[src/rtl/mem_arbiter_pkg.sv]
// -----------------------------------------------------------------------------
// mem_arbiter_pkg
// Shared wires and constants for the instruction/data memory arbiter.
//   mem_in_type           : request bundle (requester -> memory)
//   mem_out_type          : response bundle (memory -> requester)
//   arbiter_state_type    : IDLE / BUSY_I / BUSY_D
//   pend_type             : one-entry pending slot (valid + full request)
//   mem_arbiter_reg_type  : complete registered state of the arbiter
//   STARVE_MAX_DEFAULT    : default bound on data grants while imem waits
// -----------------------------------------------------------------------------
package mem_arbiter_pkg;

    localparam int ADDR_W = 32;
    localparam int DATA_W = 32;
    localparam int STRB_W = 4;
    localparam int CNT_W  = 4;

    localparam int STARVE_MAX_DEFAULT = 4;

    typedef struct packed {
        logic              mem_valid;
        logic              mem_instr;
        logic              mem_fence;
        logic [ADDR_W-1:0] mem_addr;
        logic [DATA_W-1:0] mem_wdata;
        logic [STRB_W-1:0] mem_wstrb;
    } mem_in_type;

    typedef struct packed {
        logic              mem_ready;
        logic [DATA_W-1:0] mem_rdata;
    } mem_out_type;

    typedef enum logic [1:0] {
        IDLE   = 2'd0,
        BUSY_I = 2'd1,
        BUSY_D = 2'd2
    } arbiter_state_type;

    typedef struct packed {
        logic       valid;
        mem_in_type req;
    } pend_type;

    typedef struct packed {
        arbiter_state_type state;
        pend_type          ipend;
        pend_type          dpend;
        logic [CNT_W-1:0]  starve_cnt;
    } mem_arbiter_reg_type;

    localparam mem_arbiter_reg_type REG_RESET = '{
        state:      IDLE,
        ipend:      '0,
        dpend:      '0,
        starve_cnt: '0
    };

    // Turns a stored/incoming request into the bundle driven to memory:
    // valid forced high, instruction flag forced by the owning port.
    function automatic mem_in_type issue_req(input mem_in_type req, input logic instr);
        mem_in_type o;
        o           = req;
        o.mem_valid = 1'b1;
        o.mem_instr = instr;
        return o;
    endfunction

endpackage

[src/rtl/mem_arbiter.sv]
// -----------------------------------------------------------------------------
// mem_arbiter
// Shares one memory port between an instruction requester and a data
// requester. One transaction is in flight at a time.
//
// Handshake: a requester presents a request by holding mem_valid=1 for one
// cycle (the arbiter captures it if it cannot issue immediately). The arbiter
// issues to memory with mem_in.mem_valid=1 for exactly one cycle; the
// transaction completes on the cycle memory returns mem_ready=1, which is
// forwarded combinationally to the owning requester only.
//
// Ports:
//   rst       in   synchronous, active-low reset
//   clk       in   clock
//   imem_in   in   instruction request
//   imem_out  out  instruction response
//   dmem_in   in   data request
//   dmem_out  out  data response
//   mem_in    out  request to shared memory
//   mem_out   in   response from shared memory
//   dbg_r     out  registered arbiter state (FSM state, pending slots, starve_cnt)
// -----------------------------------------------------------------------------
module mem_arbiter
    import mem_arbiter_pkg::*;
#(
    parameter int STARVE_MAX = STARVE_MAX_DEFAULT
) (
    input  logic                rst,
    input  logic                clk,
    input  mem_in_type          imem_in,
    output mem_out_type         imem_out,
    input  mem_in_type          dmem_in,
    output mem_out_type         dmem_out,
    output mem_in_type          mem_in,
    input  mem_out_type         mem_out,
    output mem_arbiter_reg_type dbg_r
);

    localparam logic [CNT_W-1:0] STARVE_LIM = CNT_W'(STARVE_MAX);

    mem_arbiter_reg_type r;
    mem_arbiter_reg_type rin;

    mem_in_type i_req;
    mem_in_type d_req;
    logic       i_has;
    logic       d_has;
    logic       done;
    logic       can_issue;
    logic       grant_i;
    logic       grant_d;

    // State register
    always_ff @(posedge clk) begin
        if (!rst) begin
            r <= REG_RESET;
        end else begin
            r <= rin;
        end
    end

    // Next-state: arbitration, pending slots, starvation counter
    always_comb begin
        mem_arbiter_reg_type v;
        v = r;

        // A pending entry is older than the incoming one, so it goes first.
        i_req = r.ipend.valid ? r.ipend.req : imem_in;
        d_req = r.dpend.valid ? r.dpend.req : dmem_in;
        i_has = r.ipend.valid | imem_in.mem_valid;
        d_has = r.dpend.valid | dmem_in.mem_valid;

        done = (r.state != IDLE) & mem_out.mem_ready;
        // The completion cycle is also an issue opportunity (back-to-back).
        can_issue = rst & ((r.state == IDLE) | done);

        grant_i = 1'b0;
        grant_d = 1'b0;
        if (can_issue && i_has && (!d_has || r.starve_cnt == STARVE_LIM)) begin
            grant_i = 1'b1;
        end else if (can_issue && d_has) begin
            grant_d = 1'b1;
        end

        // Pending slots: if the pending entry was issued, a simultaneous
        // incoming request takes its place; otherwise incoming overwrites.
        if (grant_i) begin
            v.ipend.valid = r.ipend.valid & imem_in.mem_valid;
            if (r.ipend.valid) begin
                v.ipend.req = imem_in;
            end
        end else if (imem_in.mem_valid) begin
            v.ipend.valid = 1'b1;
            v.ipend.req   = imem_in;
        end

        if (grant_d) begin
            v.dpend.valid = r.dpend.valid & dmem_in.mem_valid;
            if (r.dpend.valid) begin
                v.dpend.req = dmem_in;
            end
        end else if (dmem_in.mem_valid) begin
            v.dpend.valid = 1'b1;
            v.dpend.req   = dmem_in;
        end

        if (grant_i) begin
            v.starve_cnt = '0;
        end else if (grant_d && i_has && r.starve_cnt != STARVE_LIM) begin
            v.starve_cnt = r.starve_cnt + 1'b1;
        end

        if (grant_i) begin
            v.state = BUSY_I;
        end else if (grant_d) begin
            v.state = BUSY_D;
        end else if (done) begin
            v.state = IDLE;
        end

        rin = v;
    end

    // Outputs: issued request and response routing
    always_comb begin
        mem_in   = '0;
        imem_out = '0;
        dmem_out = '0;
        if (rst) begin
            if (grant_i) begin
                mem_in = issue_req(i_req, 1'b1);
            end else if (grant_d) begin
                mem_in = issue_req(d_req, 1'b0);
            end
            if (r.state == BUSY_I) begin
                imem_out = mem_out;
            end
            if (r.state == BUSY_D) begin
                dmem_out = mem_out;
            end
        end
    end

    assign dbg_r = r;

endmodule
[config.mk]
export PLATFORM = ihp-sg13g2
export DESIGN_NAME = mem_arbiter
export DESIGN_NICKNAME = d
export VERILOG_FILES = /design/src/rtl/mem_arbiter_pkg.sv /design/src/rtl/mem_arbiter.sv
export SDC_FILE = /design/constraint.sdc
export NUM_CORES = 1
export LEC_CHECK = 0
export BUFFER_PORTS_ARGS = -buffer_cell sg13g2_buf_2
export CAP_MARGIN = 15
export CORE_MARGIN = 20
export CORE_UTILIZATION = 54
export CTS_CLUSTER_DIAMETER = 80
export CTS_CLUSTER_SIZE = 4
export DETAILED_ROUTE_END_ITERATION = 8
export PLACE_DENSITY = 0.89
export SYNTH_ARGS = -nofsm -noshare
export SYNTH_HDL_FRONTEND = slang
export SYNTH_SLANG_ARGS = --single-unit
export TNS_END_PERCENT = 50
[constraint.sdc]
create_clock -name clk -period 4.2 [get_ports clk]
set_clock_uncertainty 0.2 [all_clocks]
set_input_delay 0.84 -clock clk [delete_from_list [all_inputs] [get_ports clk]]
set_output_delay 0.84 -clock clk [all_outputs]
set_load 0.005 [all_outputs]
== Yosys cells after proc, flatten, opt, wreduce, memory -nomap -nowiden ==
Index checks and enable logic that the tools add are counted.

* Bits in registers: 150
* Bits of input ports: 177
* Output and inout port bits: 287
* Word-level logic and storage cells: 69

* Add/subtract/negate cells: 1
* Equal/unequal tests: 6
* Mux-type cells: 21
* Bitwise operators: 8
* Reductions and logical operators: 16

{| class="wikitable"
|+ Operators by type and width
! operator !! number
|-
| two-way mux 71 bit || 5
|-
| two-way mux 72 bit || 4
|-
| two-way mux 69 bit || 2
|-
| two-way mux 33 bit || 4
|-
| nonzero test 2 bit || 4
|-
| logical AND 1 bit || 5
|-
| adder 4 x 1 -> 4 bit, second input constant || 1
|-
| AND 1 bit || 4
|-
| == test 4 x 3 -> 1 bit, second input constant || 1
|-
| two-way mux 1 bit || 4
|-
| two-way mux 2 bit || 2
|-
| inequality test 2 bit, second input constant || 2
|-
| inequality test 4 x 3 -> 1 bit, second input constant || 1
|-
| AND reduction 2 bit || 2
|-
| OR 1 bit || 3
|-
| nonzero test 3 bit || 1
|-
| == test 2 x 1 -> 1 bit, second input constant || 1
|-
| == test 2 bit, second input constant || 1
|-
| logical NOT 2 bit || 1
|-
| OR reduction 2 bit || 1
|-
| logical NOT 1 bit || 1
|-
| logical OR 1 bit || 1
|-
| NOT 1 bit || 1
|}

== Logic depth before layout (Yosys ltp) ==
Gate-level depths: netlist of the first run.

* Word-level depth: 10
* Depth in mapped cells: 9
* Mapped depth without buffers: 5

== Least setup slack after synthesis of the first run ==
No wires, ideal clock.

* Path kind: input port to output port
* Start point: input imem_in[70] (netlist name)
* End point: output mem_in[59] (netlist name)
* Arrival: 1.651 ns
* Data required time: 3.160 ns
* Slack: 1.509 ns
* Stages on the path: 9
* Path buffers: 4
* Path through: buf_4 > nor2_2 > nand3b_1 > and2_1 > buf_2 > buf_4 > buf_4 > a22oi_1 > o21ai_1

{| class="wikitable"
|+ RTL lines
! element !! RTL line !! RTL
|-
| start: declaration || mem_arbiter.sv:30 || <nowiki>input mem_in_type imem_in,</nowiki>
|-
| end: declaration || mem_arbiter.sv:34 || <nowiki>output mem_in_type mem_in,</nowiki>
|}

==> reports/qor.yml, run 1 <==
yosys:
  synth_area_leaders: "dfrbpq_1 43%, a22oi_1 8.7%, nand2b_1 7.9%"
  synth-xor-area-share_pct: 0.1686
  muxShareOfSynthArea_pct: 0
  synth_comb_area_leader: "simple AND/OR/NAND/NOR gates"
  yosysWarnings: 1
  synth-simple-area-share_pct: 25.06
  ys.flop_type: "dfrbpq_1"
  ys_types: 30
  synth_compound_area_share_pct: 23.32
  synth-seq-cells: 150
  netlist_area_mm2: 0.01722
  ys_seq_area_share_pct: 42.68
  synthCells: 1142
  synth_common_cells: "150 x dfrbpq_1, 150 x nand2b_1, 138 x a22oi_1, 110 x nand2_1, 81 x o21ai_1"
  yosysTopAreaCellShare_pct: 42.68
  syn_avg_cell_area_um2: 15.08
  yosys.area.top_type: "dfrbpq_1"
power_and_ir_drop:
  power_switching_mw: 0.8854
  p_seq_share_pct: 48.6
  report.power.total_mw: 4.327
  p_leak_nw: 634.3
  swShare_pct: 20.46
  power_frac_clock_pct: 38.0
  power_frac_comb_pct: 13.4
  power.density_mw_per_mm2: 182.0
  ir_drop_mv: 3.737
  power_report.internal_total_mw: 3.441
grt:
  grt_pass1_wl_mm: 79.27
  grt_usage_pct: 14.51
  gr-total-overflow: 0
  grt_pass1_vias: 10520
  grt_max_degree: 17
  antenna_found_initial: 0
floorplanning:
  start_util_pct: 55.63
  tapCellCount: 0
  dieHeight_um: 218.6
  core_area_mm2: 0.03096
  die_area_mm2: 0.04778
  rows: 46
  die_x_um: 218.6
  pin_count: 464
detailed_routing:
  wl_metal4_mm: 2.904
  wl_metal2_mm: 27.81
  wl_per_cell_um: 29.14
  detail-route-antenna-nets: 0
  metal3_length_mm: 23.30
  drc: 0
  wl_mm: 54.02
  drtIter0Drc: 691
  via_per_inst: 5.817
  vias: 10790
  dr.pass1.iters: 5
timing:
  rsz0062_at_grt: "false"
  drv_fanout: 1
  fin_tns_setup_ps: 0
  tightest_slew_ps: 774.3
  fmax_mhz: 289.5
  drv_slew: 0
  fin_crit_sh_pct: 82.24
  hold_slack_ps: 97.11
  period_minus_slack_ps: 3454
  hold_violations: 0
  relSlewSlack_pct: 69.12
  setup_viol: 0
clocking:
  cts_setup_buffers: 0
  cts-buffers-inserted: 49
  postCtsResizedCells: 0
  ctsHoldBuffers: 0
  cts_tree: "done"
  cts_sinks: 150
  clk_pin_slew_ps: 20
  clock_path_buffers: 3
  htree_levels: 5
  clock_latency_ps: 370
  clock-root-buffer: "buf_8"
placement:
  routabilityCongestion: 0.6868
  post_dp_cell_area_mm2: 0.02222
  numPortBuffers: 463
  hpwlAfterDp_mm: 44.24
setup_path:
  critPathLaunchType: "input pin"
  r2r-end: "dbg_r[32]"
  regToRegSetupSlack_ps: 1670
  cp_data_required_time_ps: 3160
  crit_slowest_cell: "nor4_2"
  r2r_start: "dbg_r[147]"
  reg2reg_depth: 9
  max_stage_delay_ps: 440
  path_class: "in2out"
  path_cells: "buf_2 > buf_1 > o21ai_1 > nor4_2 > buf_2 > buf_1 > a22oi_1 > o21ai_1 > buf_2"
  crit_path_frequent_cell: "buf_2"
  cp-end-kind: "primary output"
  arrival_ps: 2410
  critPathMaxFanout: 8
outcome:
  status: "finished, violations left"
  violations: "fanout limit"
final_layout:
  largest_reg_flops: 150
  utilization_pct: 76.80
  antenna_cells: 0
  nets: 2023
  num-fill-cells: 1362
  drive_above_1_share_pct: 35.87
  syn_to_final_growth_pct: 38.06
  multi_input_area_mm2: 0.008364
  area.sequential_mm2: 0.007348
  fin_area_mm2: 0.02378
run:
  cap_violations: 0
min_path:
  hold_path_class: "reg2reg"
  hold_start: "dbg_r[146]"
  min_to: "dbg_r[146]"
  holdPathStages: 2
-- power by group through the flow --
stage / clock network, mW / registers [mW] / logic, mW
2_1_floorplan: 0 / 2.10 / 0.342
3_3_place_gp: 0 / 2.11 / 0.547
3_5_place_dp: 0 / 2.12 / 0.564
4_1_cts: 1.65 / 2.10 / 0.570
5_1_grt: 1.72 / 2.11 / 0.630
6_report: 1.65 / 2.10 / 0.578
-- final cells by class --
class / instances / share of cell area [%]
Timing Repair Buffer: 621 / 22.65
Inverter: 6 / 0.1373
Multi-Input combinational cell: 868 / 35.17
Clock inverter: 10 / 0.2289
Clock buffer: 49 / 6.325
Sequential cell: 150 / 30.90
Tie cell: 150 / 4.578
-- critical path, delay by kind of cell --
family                 cells  cell delay (ps)
AND/OR/NAND/NOR            1              440
AO/OA/AOI/OAI              3              390
buffers and inverters      5              730
-- metal layers --
| layer | up-vias | part of all wire (%) | global-route usage [%] |
|---|---|---|---|
| Metal1 | 5287 | - | - |
| Metal2 | 5048 | 51 | 37.34 |
| Metal3 | 446 | 43 | 21.79 |
| Metal4 | 4 | 5.4 | 0.7182 |
| Metal5 | - | 0.013 | 0 |
-- per-stage QoR --
step                worst slack [ps]  std cells
floorplan                       1509       1291
global placement               859.5       1795
detailed placement             766.7       1795
CTS                            761.4       1854
global route                   594.5       1854
finish                         745.9       1854
-- worst max-delay path by stage --
stage	from	endpoint	slack [ps]	depth (start not counted)
after global placement	rst	mem_in[27]	860	9
after detailed placement	rst	mem_in[24]	770	9
after global routing	rst	mem_in[24]	590	9
after CTS	rst	mem_in[24]	760	9
after floorplan	imem_in[70]	mem_in[59]	1510	9
final	rst	mem_in[24]	750	9
-- cells by family (layout without fill, tap and decap cells) --
group / count (synthesis) / after routing
simple gates: 494 / 494
compound gates: 372 / 372
flops: 150 / 150
buf+inv: 123 / 686
xor+xnor: 2 / 2
other cells: 1 / 150
-- cells in the final DEF, fill, tap and decap left out, types with 74 or more instances in the layout --
cell      count
o21ai_1      81
a22oi_1     138
tiehi       150
buf_2       468
nor2_1       74
nand2b_1    150
dfrbpq_1    150
a21oi_1      80
nand2_1     110
buf_1       150
(Power assumes the default switching activity.)
==> inputs of run 2 (changes only) <==
--- a/config.mk
+++ b/config.mk
@@ -8,11 +8,11 @@
 export BUFFER_PORTS_ARGS = -buffer_cell sg13g2_buf_2
 export CAP_MARGIN = 15
 export CORE_MARGIN = 20
-export CORE_UTILIZATION = 54
+export CORE_UTILIZATION = 45
 export CTS_CLUSTER_DIAMETER = 80
 export CTS_CLUSTER_SIZE = 4
 export DETAILED_ROUTE_END_ITERATION = 8
-export PLACE_DENSITY = 0.89
+export PLACE_DENSITY = 0.79
 export SYNTH_ARGS = -nofsm -noshare
 export SYNTH_HDL_FRONTEND = slang
 export SYNTH_SLANG_ARGS = --single-unit
==> constraint.sdc (replaced) <==
create_clock -name clk -period 2.76 [get_ports clk]
set_clock_uncertainty 0.2 [all_clocks]
set_input_delay 0.552 -clock clk [delete_from_list [all_inputs] [get_ports clk]]
set_output_delay 0.552 -clock clk [all_outputs]
set_load 0.005 [all_outputs]
==> run 2 against run 1 <==
The run still ends with fanout limit unresolved. Non-clock buffer count grew 9. Hold slack lost 3.9 ps. Final area up 0.55%. Largest cell class unchanged. Flip-flop and latch count unchanged. Cell count grew 0.49%. Routed wire length decreased by 2.3%. Global-route usage decreased by 2.5 points.
==> reports/qor.yml, run 2 (same netlist as run 1, synthesis figures left out) <==
min_path:
  hold_path_class: "reg2reg"
grt:
  metal2_usage_pct: 29.37  # -8.0 points
  antenna_found_initial: 0  # unchanged
  gr-total-overflow: 0  # unchanged
  grt_pass1_wl_mm: 76.44  # -3.6%
  grt.metal4_usage_pct: 0.8232  # +0.11 points
  grt_max_degree: 17  # unchanged
  metal3_usage_pct: 19.02  # -2.8 points
  grt_pass1_vias: 10340  # -1.6%
  grt_usage_pct: 12.01  # -2.5 points
  busiest_layer: "Metal2"
clocking:
  ctsHoldBuffers: 0  # unchanged
  cts_sinks: 150  # unchanged
  htree_levels: 5  # unchanged
  cts_setup_buffers: 0  # unchanged
  cts_tree: "done"
  cts-buffers-inserted: 49  # unchanged
  clock-root-buffer: "buf_8"
  postCtsResizedCells: 0  # unchanged
  clock_latency_ps: 370  # about the same
  clock_path_buffers: 3  # unchanged
  clk_pin_slew_ps: 20  # about the same
timing:
  hold_slack_ps: 93.24  # -3.874 ps
  period_minus_slack_ps: 2603
  rsz0062_at_grt: "false"
  fin_tns_setup_ps: 0  # unchanged
  setup_viol: 0  # unchanged
  hold_violations: 0  # unchanged
  drv_slew: 0  # unchanged
  tightest_slew_ps: 249.4  # -524.8 ps
  fin_crit_sh_pct: 94.32
  fmax_mhz: 384.1
  relSlewSlack_pct: 90.05  # +21 points
  drv_fanout: 1  # unchanged
floorplanning:
  tapCellCount: 0  # unchanged
  die_x_um: 235.6  # +7.8%
  core_area_mm2: 0.03766  # +22%
  rows: 51  # +11%
  pin_count: 464  # unchanged
  start_util_pct: 45.73  # -9.9 points
  die_area_mm2: 0.05553  # +16%
  dieHeight_um: 235.6  # +7.8%
power_and_ir_drop:
  power_frac_comb_pct: 13.3  # about the same
  swShare_pct: 20.22  # -0.24 points
  power_frac_clock_pct: 38.0  # about the same
  power_switching_mw: 1.329  # +50%
  power_report.internal_total_mw: 5.241  # +52%
  ir_drop_mv: 5.221  # +40%
  p_leak_nw: 1020  # +61%
  power.density_mw_per_mm2: 274.8  # +51%
  p_seq_share_pct: 48.7  # about the same
final_layout:
  layout_commonest_cell: "buf_2"
  syn_to_final_growth_pct: 38.82
  drive_above_1_share_pct: 36.18  # +0.31 points
  multi_input_area_mm2: 0.008364  # unchanged
  mostFrequentLayoutCells: "473 x buf_2, 150 x nand2b_1, 150 x dfrbpq_1, 150 x tiehi, 150 x buf_1"
  fin_cells: 1863  # +0.49%
  nets: 2032  # +0.44%
  fin_area_mm2: 0.02391  # +0.55%
  largest_reg_flops: 150  # unchanged
  num-fill-cells: 1998  # +47%
  antenna_cells: 0  # unchanged
  area.sequential_mm2: 0.007348  # unchanged
setup_path:
  crit_slowest_cell: "buf_1"
  arrival_ps: 1850  # -560 ps
  cp_data_required_time_ps: 2010  # -1150 ps
  max_stage_delay_ps: 240  # -200 ps
  crit_path_frequent_cell: "buf_1"
  path_cells: "buf_2 > buf_1 > buf_1 > buf_1 > buf_1 > a22oi_1 > o21ai_1 > buf_2"
  critPathBufInv: 6  # +1
  critPathLaunchType: "input pin"
  critical_path.top_delay_family: "buffers and inverters"
  critPathMaxFanout: 8  # unchanged
  path_class: "in2out"
  cp-end-kind: "primary output"
placement:
  routabilityCongestion: 0.6257  # -8.9%
  numPortBuffers: 463  # unchanged
  post_dp_cell_area_mm2: 0.02235  # +0.59%
  hpwlAfterDp_mm: 43.88  # -0.82%
  placed_cells: 1804  # +0.50%
detailed_routing:
  via_per_inst: 5.614  # -3.5%
  wl_mm: 52.75  # -2.3%
  vias: 10460  # -3.0%
  detail-route-antenna-nets: 0  # unchanged
  drc: 0  # unchanged
  drtIter0Drc: 676  # -2.2%
  dr.pass1.iters: 5  # unchanged
  wl_per_cell_um: 28.32  # -2.8%
outcome:
  status: "finished, violations left"
  violations: "fanout limit"
run:
  cap_violations: 0  # unchanged
==> run 2: cell types whose count changed in the layout (fill, tap and decap cells not counted), sizes merged <==
cell  previous run  this run
buf            670       679
==> run 2: worst paths after layout <==
kind	slack, ps	end	cells after the start	start
min	90	dbg_r[73]	2	dbg_r[73]
max reg2reg	850	dbg_r[42]	8	dbg_r[2]
min reg2reg	90	dbg_r[73]	2	dbg_r[73]
max	160	mem_in[34]	8	imem_in[70]
==> run 2: layout make-up <==
| cell class | count | area share (%) |
|---|---|---|
| Timing Repair Buffer | 630 | 23.08 |
| Inverter | 6 | 0.1366 |
| Clock inverter | 10 | 0.2277 |
| Tie cell | 150 | 4.553 |
| Sequential cell | 150 | 30.73 |
| Clock buffer | 49 | 6.291 |
| Multi-Input combinational cell | 868 | 34.98 |
==> run 2: power by group through the flow <==
stage	combinational (mW)	sequential, mW	clock [mW]
after floorplan	0.520	3.20	0
after global routing	0.959	3.21	2.63
after global placement	0.845	3.22	0
after detailed placement	0.864	3.22	0
final	0.875	3.20	2.50
after CTS	0.870	3.20	2.52
==> run 2: worst reg2reg max path: cells and delay by family (launching register included) <==
kind,cells,stage delay (ps)
buf+inv,3,620
simple gates,3,470
compound gates,2,260
flops,1,240
==> run 2: metal layers <==
metal   vias up  routed length (µm)
Metal1     5296                   -
Metal2     4766               26360
Metal3      390               23700
Metal4        6                2649
Metal5        -                  39
==> run 2: stage by stage <==
step | util, % | power, mW | worst slack [ps]
global placement | 59.35 | 4.061 | 273.9
floorplan | - | 3.716 | 644.6
global route | 63.49 | 6.799 | 25.55
finish | 63.49 | 6.571 | 156.8
CTS | 63.49 | 6.591 | 179.0
detailed placement | 59.35 | 4.085 | 207.9
==> inputs of run 3 (changes only) <==
--- a/config.mk
+++ b/config.mk
@@ -5,14 +5,15 @@
 export SDC_FILE = /design/constraint.sdc
 export NUM_CORES = 1
 export LEC_CHECK = 0
+export ABC_AREA = 1
 export BUFFER_PORTS_ARGS = -buffer_cell sg13g2_buf_2
 export CAP_MARGIN = 15
 export CORE_MARGIN = 20
-export CORE_UTILIZATION = 45
+export CORE_UTILIZATION = 46
 export CTS_CLUSTER_DIAMETER = 80
 export CTS_CLUSTER_SIZE = 4
 export DETAILED_ROUTE_END_ITERATION = 8
-export PLACE_DENSITY = 0.79
+export PLACE_DENSITY = 0.78
 export SYNTH_ARGS = -nofsm -noshare
 export SYNTH_HDL_FRONTEND = slang
 export SYNTH_SLANG_ARGS = --single-unit
==> run 3 against run 2 <==
The flow still finishes with violations (fanout limit). Hold slack improved by 13 ps. Utilization is 1.6 points higher. Critical path type is now reg2out. Synthesized cell count rose by 42%.
==> reports/qor.yml, run 3 <==
outcome:
  status: "finished, violations left"
  violations: "fanout limit"
yosys:
  yosys.area.top_type: "dfrbpq_1"
  synthCells: 1618  # +42%
  synth_most_common_cell: "nand2_1"
  yosysWarnings: 1  # unchanged
  ys_types: 23  # -23%
  ys.flop_type: "dfrbpq_1"
  netlist_area_mm2: 0.01887  # +9.6%
  syn_avg_cell_area_um2: 11.66  # -23%
  synth-seq-cells: 150  # unchanged
  synth_common_cells: "359 x nand2_1, 281 x inv_1, 150 x a21oi_1, 150 x dfrbpq_1, 150 x nor2_1"
  ys_seq_area_share_pct: 38.94  # -3.7 points
  yosysTopAreaCellShare_pct: 38.94  # -3.7 points
  synth_area_leaders: "dfrbpq_1 39%, nand2_1 14%, inv_1 8.1%"
setup_path:
  max_stage_delay_ps: 230  # about the same
  critPathLaunchType: "register"
  crit_path_frequent_cell: "nor2_1"
  cp_data_required_time_ps: 2010  # about the same
  reg2reg_depth: 12  # +4
  regToRegSetupSlack_ps: 620  # -230 ps
  path_class: "reg2out"
  arrival_ps: 1810  # -40 ps
  critPathMaxFanout: 7  # -1
  critPathBufInv: 4  # -2
  cp-end-kind: "primary output"
  path_cells: "nor2_1 > nor2_1 > nor3_2 > nand3_1 > buf_8 > buf_1 > buf_1 > nor2_1 > a21oi_1 > nand2_1 > buf_2"
  critical_path.top_delay_family: "simple AND/OR/NAND/NOR gates"
  r2r-end: "dbg_r[87]"
  crit_slowest_cell: "dfrbpq_1"
  critPathLaunch: "dbg_r[148]"
  r2r_start: "dbg_r[148]"
power_and_ir_drop:
  power.density_mw_per_mm2: 267.6  # -2.6%
  power_report.internal_total_mw: 5.390  # +2.8%
  power_switching_mw: 1.533  # +15%
  ir_drop_mv: 8.798  # +69%
  power_frac_comb_pct: 16.2  # +2.9 points
  p_leak_nw: 1015  # -0.41%
  p_seq_share_pct: 47.4  # -1.3 points
  power_frac_clock_pct: 36.4  # -1.6 points
  swShare_pct: 22.13  # +1.9 points
detailed_routing:
  wl_metal2_mm: 28.86  # +9.5%
  vias: 12200  # +17%
  metal3_length_mm: 27.38  # +16%
  via_per_inst: 5.199  # -7.4%
  routed.top_layer: "Metal5"
  drc: 0  # unchanged
  dr.pass1.iters: 5  # unchanged
  drtIter0Drc: 656  # -3.0%
  wl_metal4_mm: 1.841  # -31%
  wl_per_cell_um: 24.78  # -13%
  wl_mm: 58.12  # +10%
  detail-route-antenna-nets: 0  # unchanged
timing:
  rsz0062_at_grt: "true"
  relSlewSlack_pct: 88.49  # -1.6 points
  hold_violations: 0  # unchanged
  drv_slew: 0  # unchanged
  fmax_mhz: 391.0  # +1.8%
  tightest_slew_ps: 288.6  # +39.13 ps
  setup_viol: 0  # unchanged
  period_minus_slack_ps: 2558  # -45.63 ps
  drv_fanout: 1  # unchanged
  fin_crit_sh_pct: 92.67  # -1.7 points
grt:
  grt_pass1_wl_mm: 86.61  # +13%
  antenna_found_initial: 0  # unchanged
  gr-total-overflow: 0  # unchanged
  grt_max_degree: 17  # unchanged
  grt_pass1_vias: 12060  # +17%
  grt_usage_pct: 12.71  # +0.70 points
clocking:
  clock_path_buffers: 3  # unchanged
  ctsHoldBuffers: 0  # unchanged
  cts-buffers-inserted: 49  # unchanged
  htree_levels: 5  # unchanged
  clock-root-buffer: "buf_8"
  clk_pin_slew_ps: 30  # about the same
  cts_tree: "done"
  cts_setup_buffers: 0  # unchanged
  cts_sinks: 150  # unchanged
  clock_latency_ps: 360  # about the same
floorplanning:
  dieHeight_um: 242.5  # +2.9%
  rows: 52  # +2.0%
  die_area_mm2: 0.05882  # +5.9%
  die_x_um: 242.5  # +2.9%
  tapCellCount: 0  # unchanged
  start_util_pct: 47.51  # +1.8 points
  core_area_mm2: 0.03972  # +5.5%
  pin_count: 464  # unchanged
final_layout:
  nets: 2515  # +24%
  antenna_cells: 0  # unchanged
  layout_commonest_cell: "buf_2"
  area.sequential_mm2: 0.007348  # unchanged
  num-fill-cells: 2214  # +11%
  fin_cells: 2346  # +26%
  multi_input_area_mm2: 0.008738  # +4.5%
  largest_reg_flops: 150  # unchanged
  syn_to_final_growth_pct: 37.10
  utilization_pct: 65.13  # +1.6 points
  mostFrequentLayoutCells: "469 x buf_2, 359 x nand2_1, 291 x inv_1, 167 x buf_1"
  drive_above_1_share_pct: 22.85  # -13 points
  fin_area_mm2: 0.02587  # +8.2%
min_path:
  min_to: "dbg_r[146]"
  hold_start: "dbg_r[146]"
  holdPathStages: 2  # unchanged
  hold_path_class: "reg2reg"
placement:
  hpwlAfterDp_mm: 49.20  # +12%
  numPortBuffers: 463  # unchanged
  routabilityCongestion: 0.6279  # +0.35%
  placed_cells: 2287  # +27%
  post_dp_cell_area_mm2: 0.02431  # +8.8%
run:
  cap_violations: 0  # unchanged
==> run 3: changes by cell type in the layout (fill, tap and decap cells not counted), sizes merged, moves of 33 or more <==
cell    previous run  this run
nor3               1        69
inv               16       294
nand2b           150         5
a22oi            138         0
nor2              78       152
nor2b             71       104
nand2            180       364
nand3              1       145
==> run 3: kinds of logic (layout without fill, tap and decap cells) <==
group | Yosys count | in the layout | share of synthesized area, %
other | 1 | 150 | 0.03846
AND/OR/NAND/NOR | 839 | 839 | 35.55
flip-flops | 150 | 150 | 38.94
AO/OA/AOI/OAI | 220 | 220 | 10.61
buffers and inverters | 406 | 985 | 14.71
XOR/XNOR | 2 | 2 | 0.1538
==> run 3: power groups by stage <==
stage	Sequential, mW	Combinational (mW)	Clock [mW]
finish	3.28	1.12	2.52
global route	3.30	1.25	2.66
CTS	3.28	1.12	2.55
detailed placement	3.31	1.11	0
global placement	3.30	1.09	0
floorplan	3.27	0.612	0
==> run 3: layout make-up <==
class	count	area share [%]
clock inverters	10	0.2104
inverters	284	6.011
clock buffers	49	5.814
repair buffers	642	21.57
flip-flops and latches	150	28.41
tie cells	150	4.208
multi-input cells	1061	33.78
==> run 3: routing by layer <==
metal	track usage, %	vias to the layer above
Metal2	30.49	5475
Metal4	0.2374	7
Metal5	0	-
Metal1	-	6363
Metal3	21.07	352
==> run 3: timing repair <==
item,in CTS,in global routing
gates resized for setup,0,1
setup endpoints to repair,0,3
endpoints found under the hold margin,0,0
==> run 3: worst min-delay path: cells and delay by family (launching register included) <==
family / cells / cell delay, ps
AND/OR/NAND/NOR: 1 / 40
flip-flops: 1 / 180
AO/OA/AOI/OAI: 1 / 50
==> run 3: how the worst max path moves through the flow <==
stage	endpoint	slack, ps	cells after the start
3_5_place_dp	mem_in[38]	180	11
4_1_cts	mem_in[38]	110	11
3_3_place_gp	mem_in[29]	270	11
2_1_floorplan	mem_in[36]	690	10
5_1_grt	mem_in[38]	-20	11
6_report	mem_in[38]	200	11
==> run 3: through the flow <==
| stage | hold WS, ps | worst slack [ps] | total power [mW] | TNS [ps] |
|---|---|---|---|---|
| after floorplan | 79.79 | 694.3 | 3.884 | 0 |
| after global placement | 94.95 | 268.3 | 4.385 | 0 |
| after detailed placement | 95.99 | 177.7 | 4.415 | 0 |
| after CTS | 104.4 | 108.6 | 6.945 | 0 |
| after global routing | 127.6 | -20.61 | 7.211 | -20.61 |
| final | 106.6 | 202.4 | 6.923 | 0 |
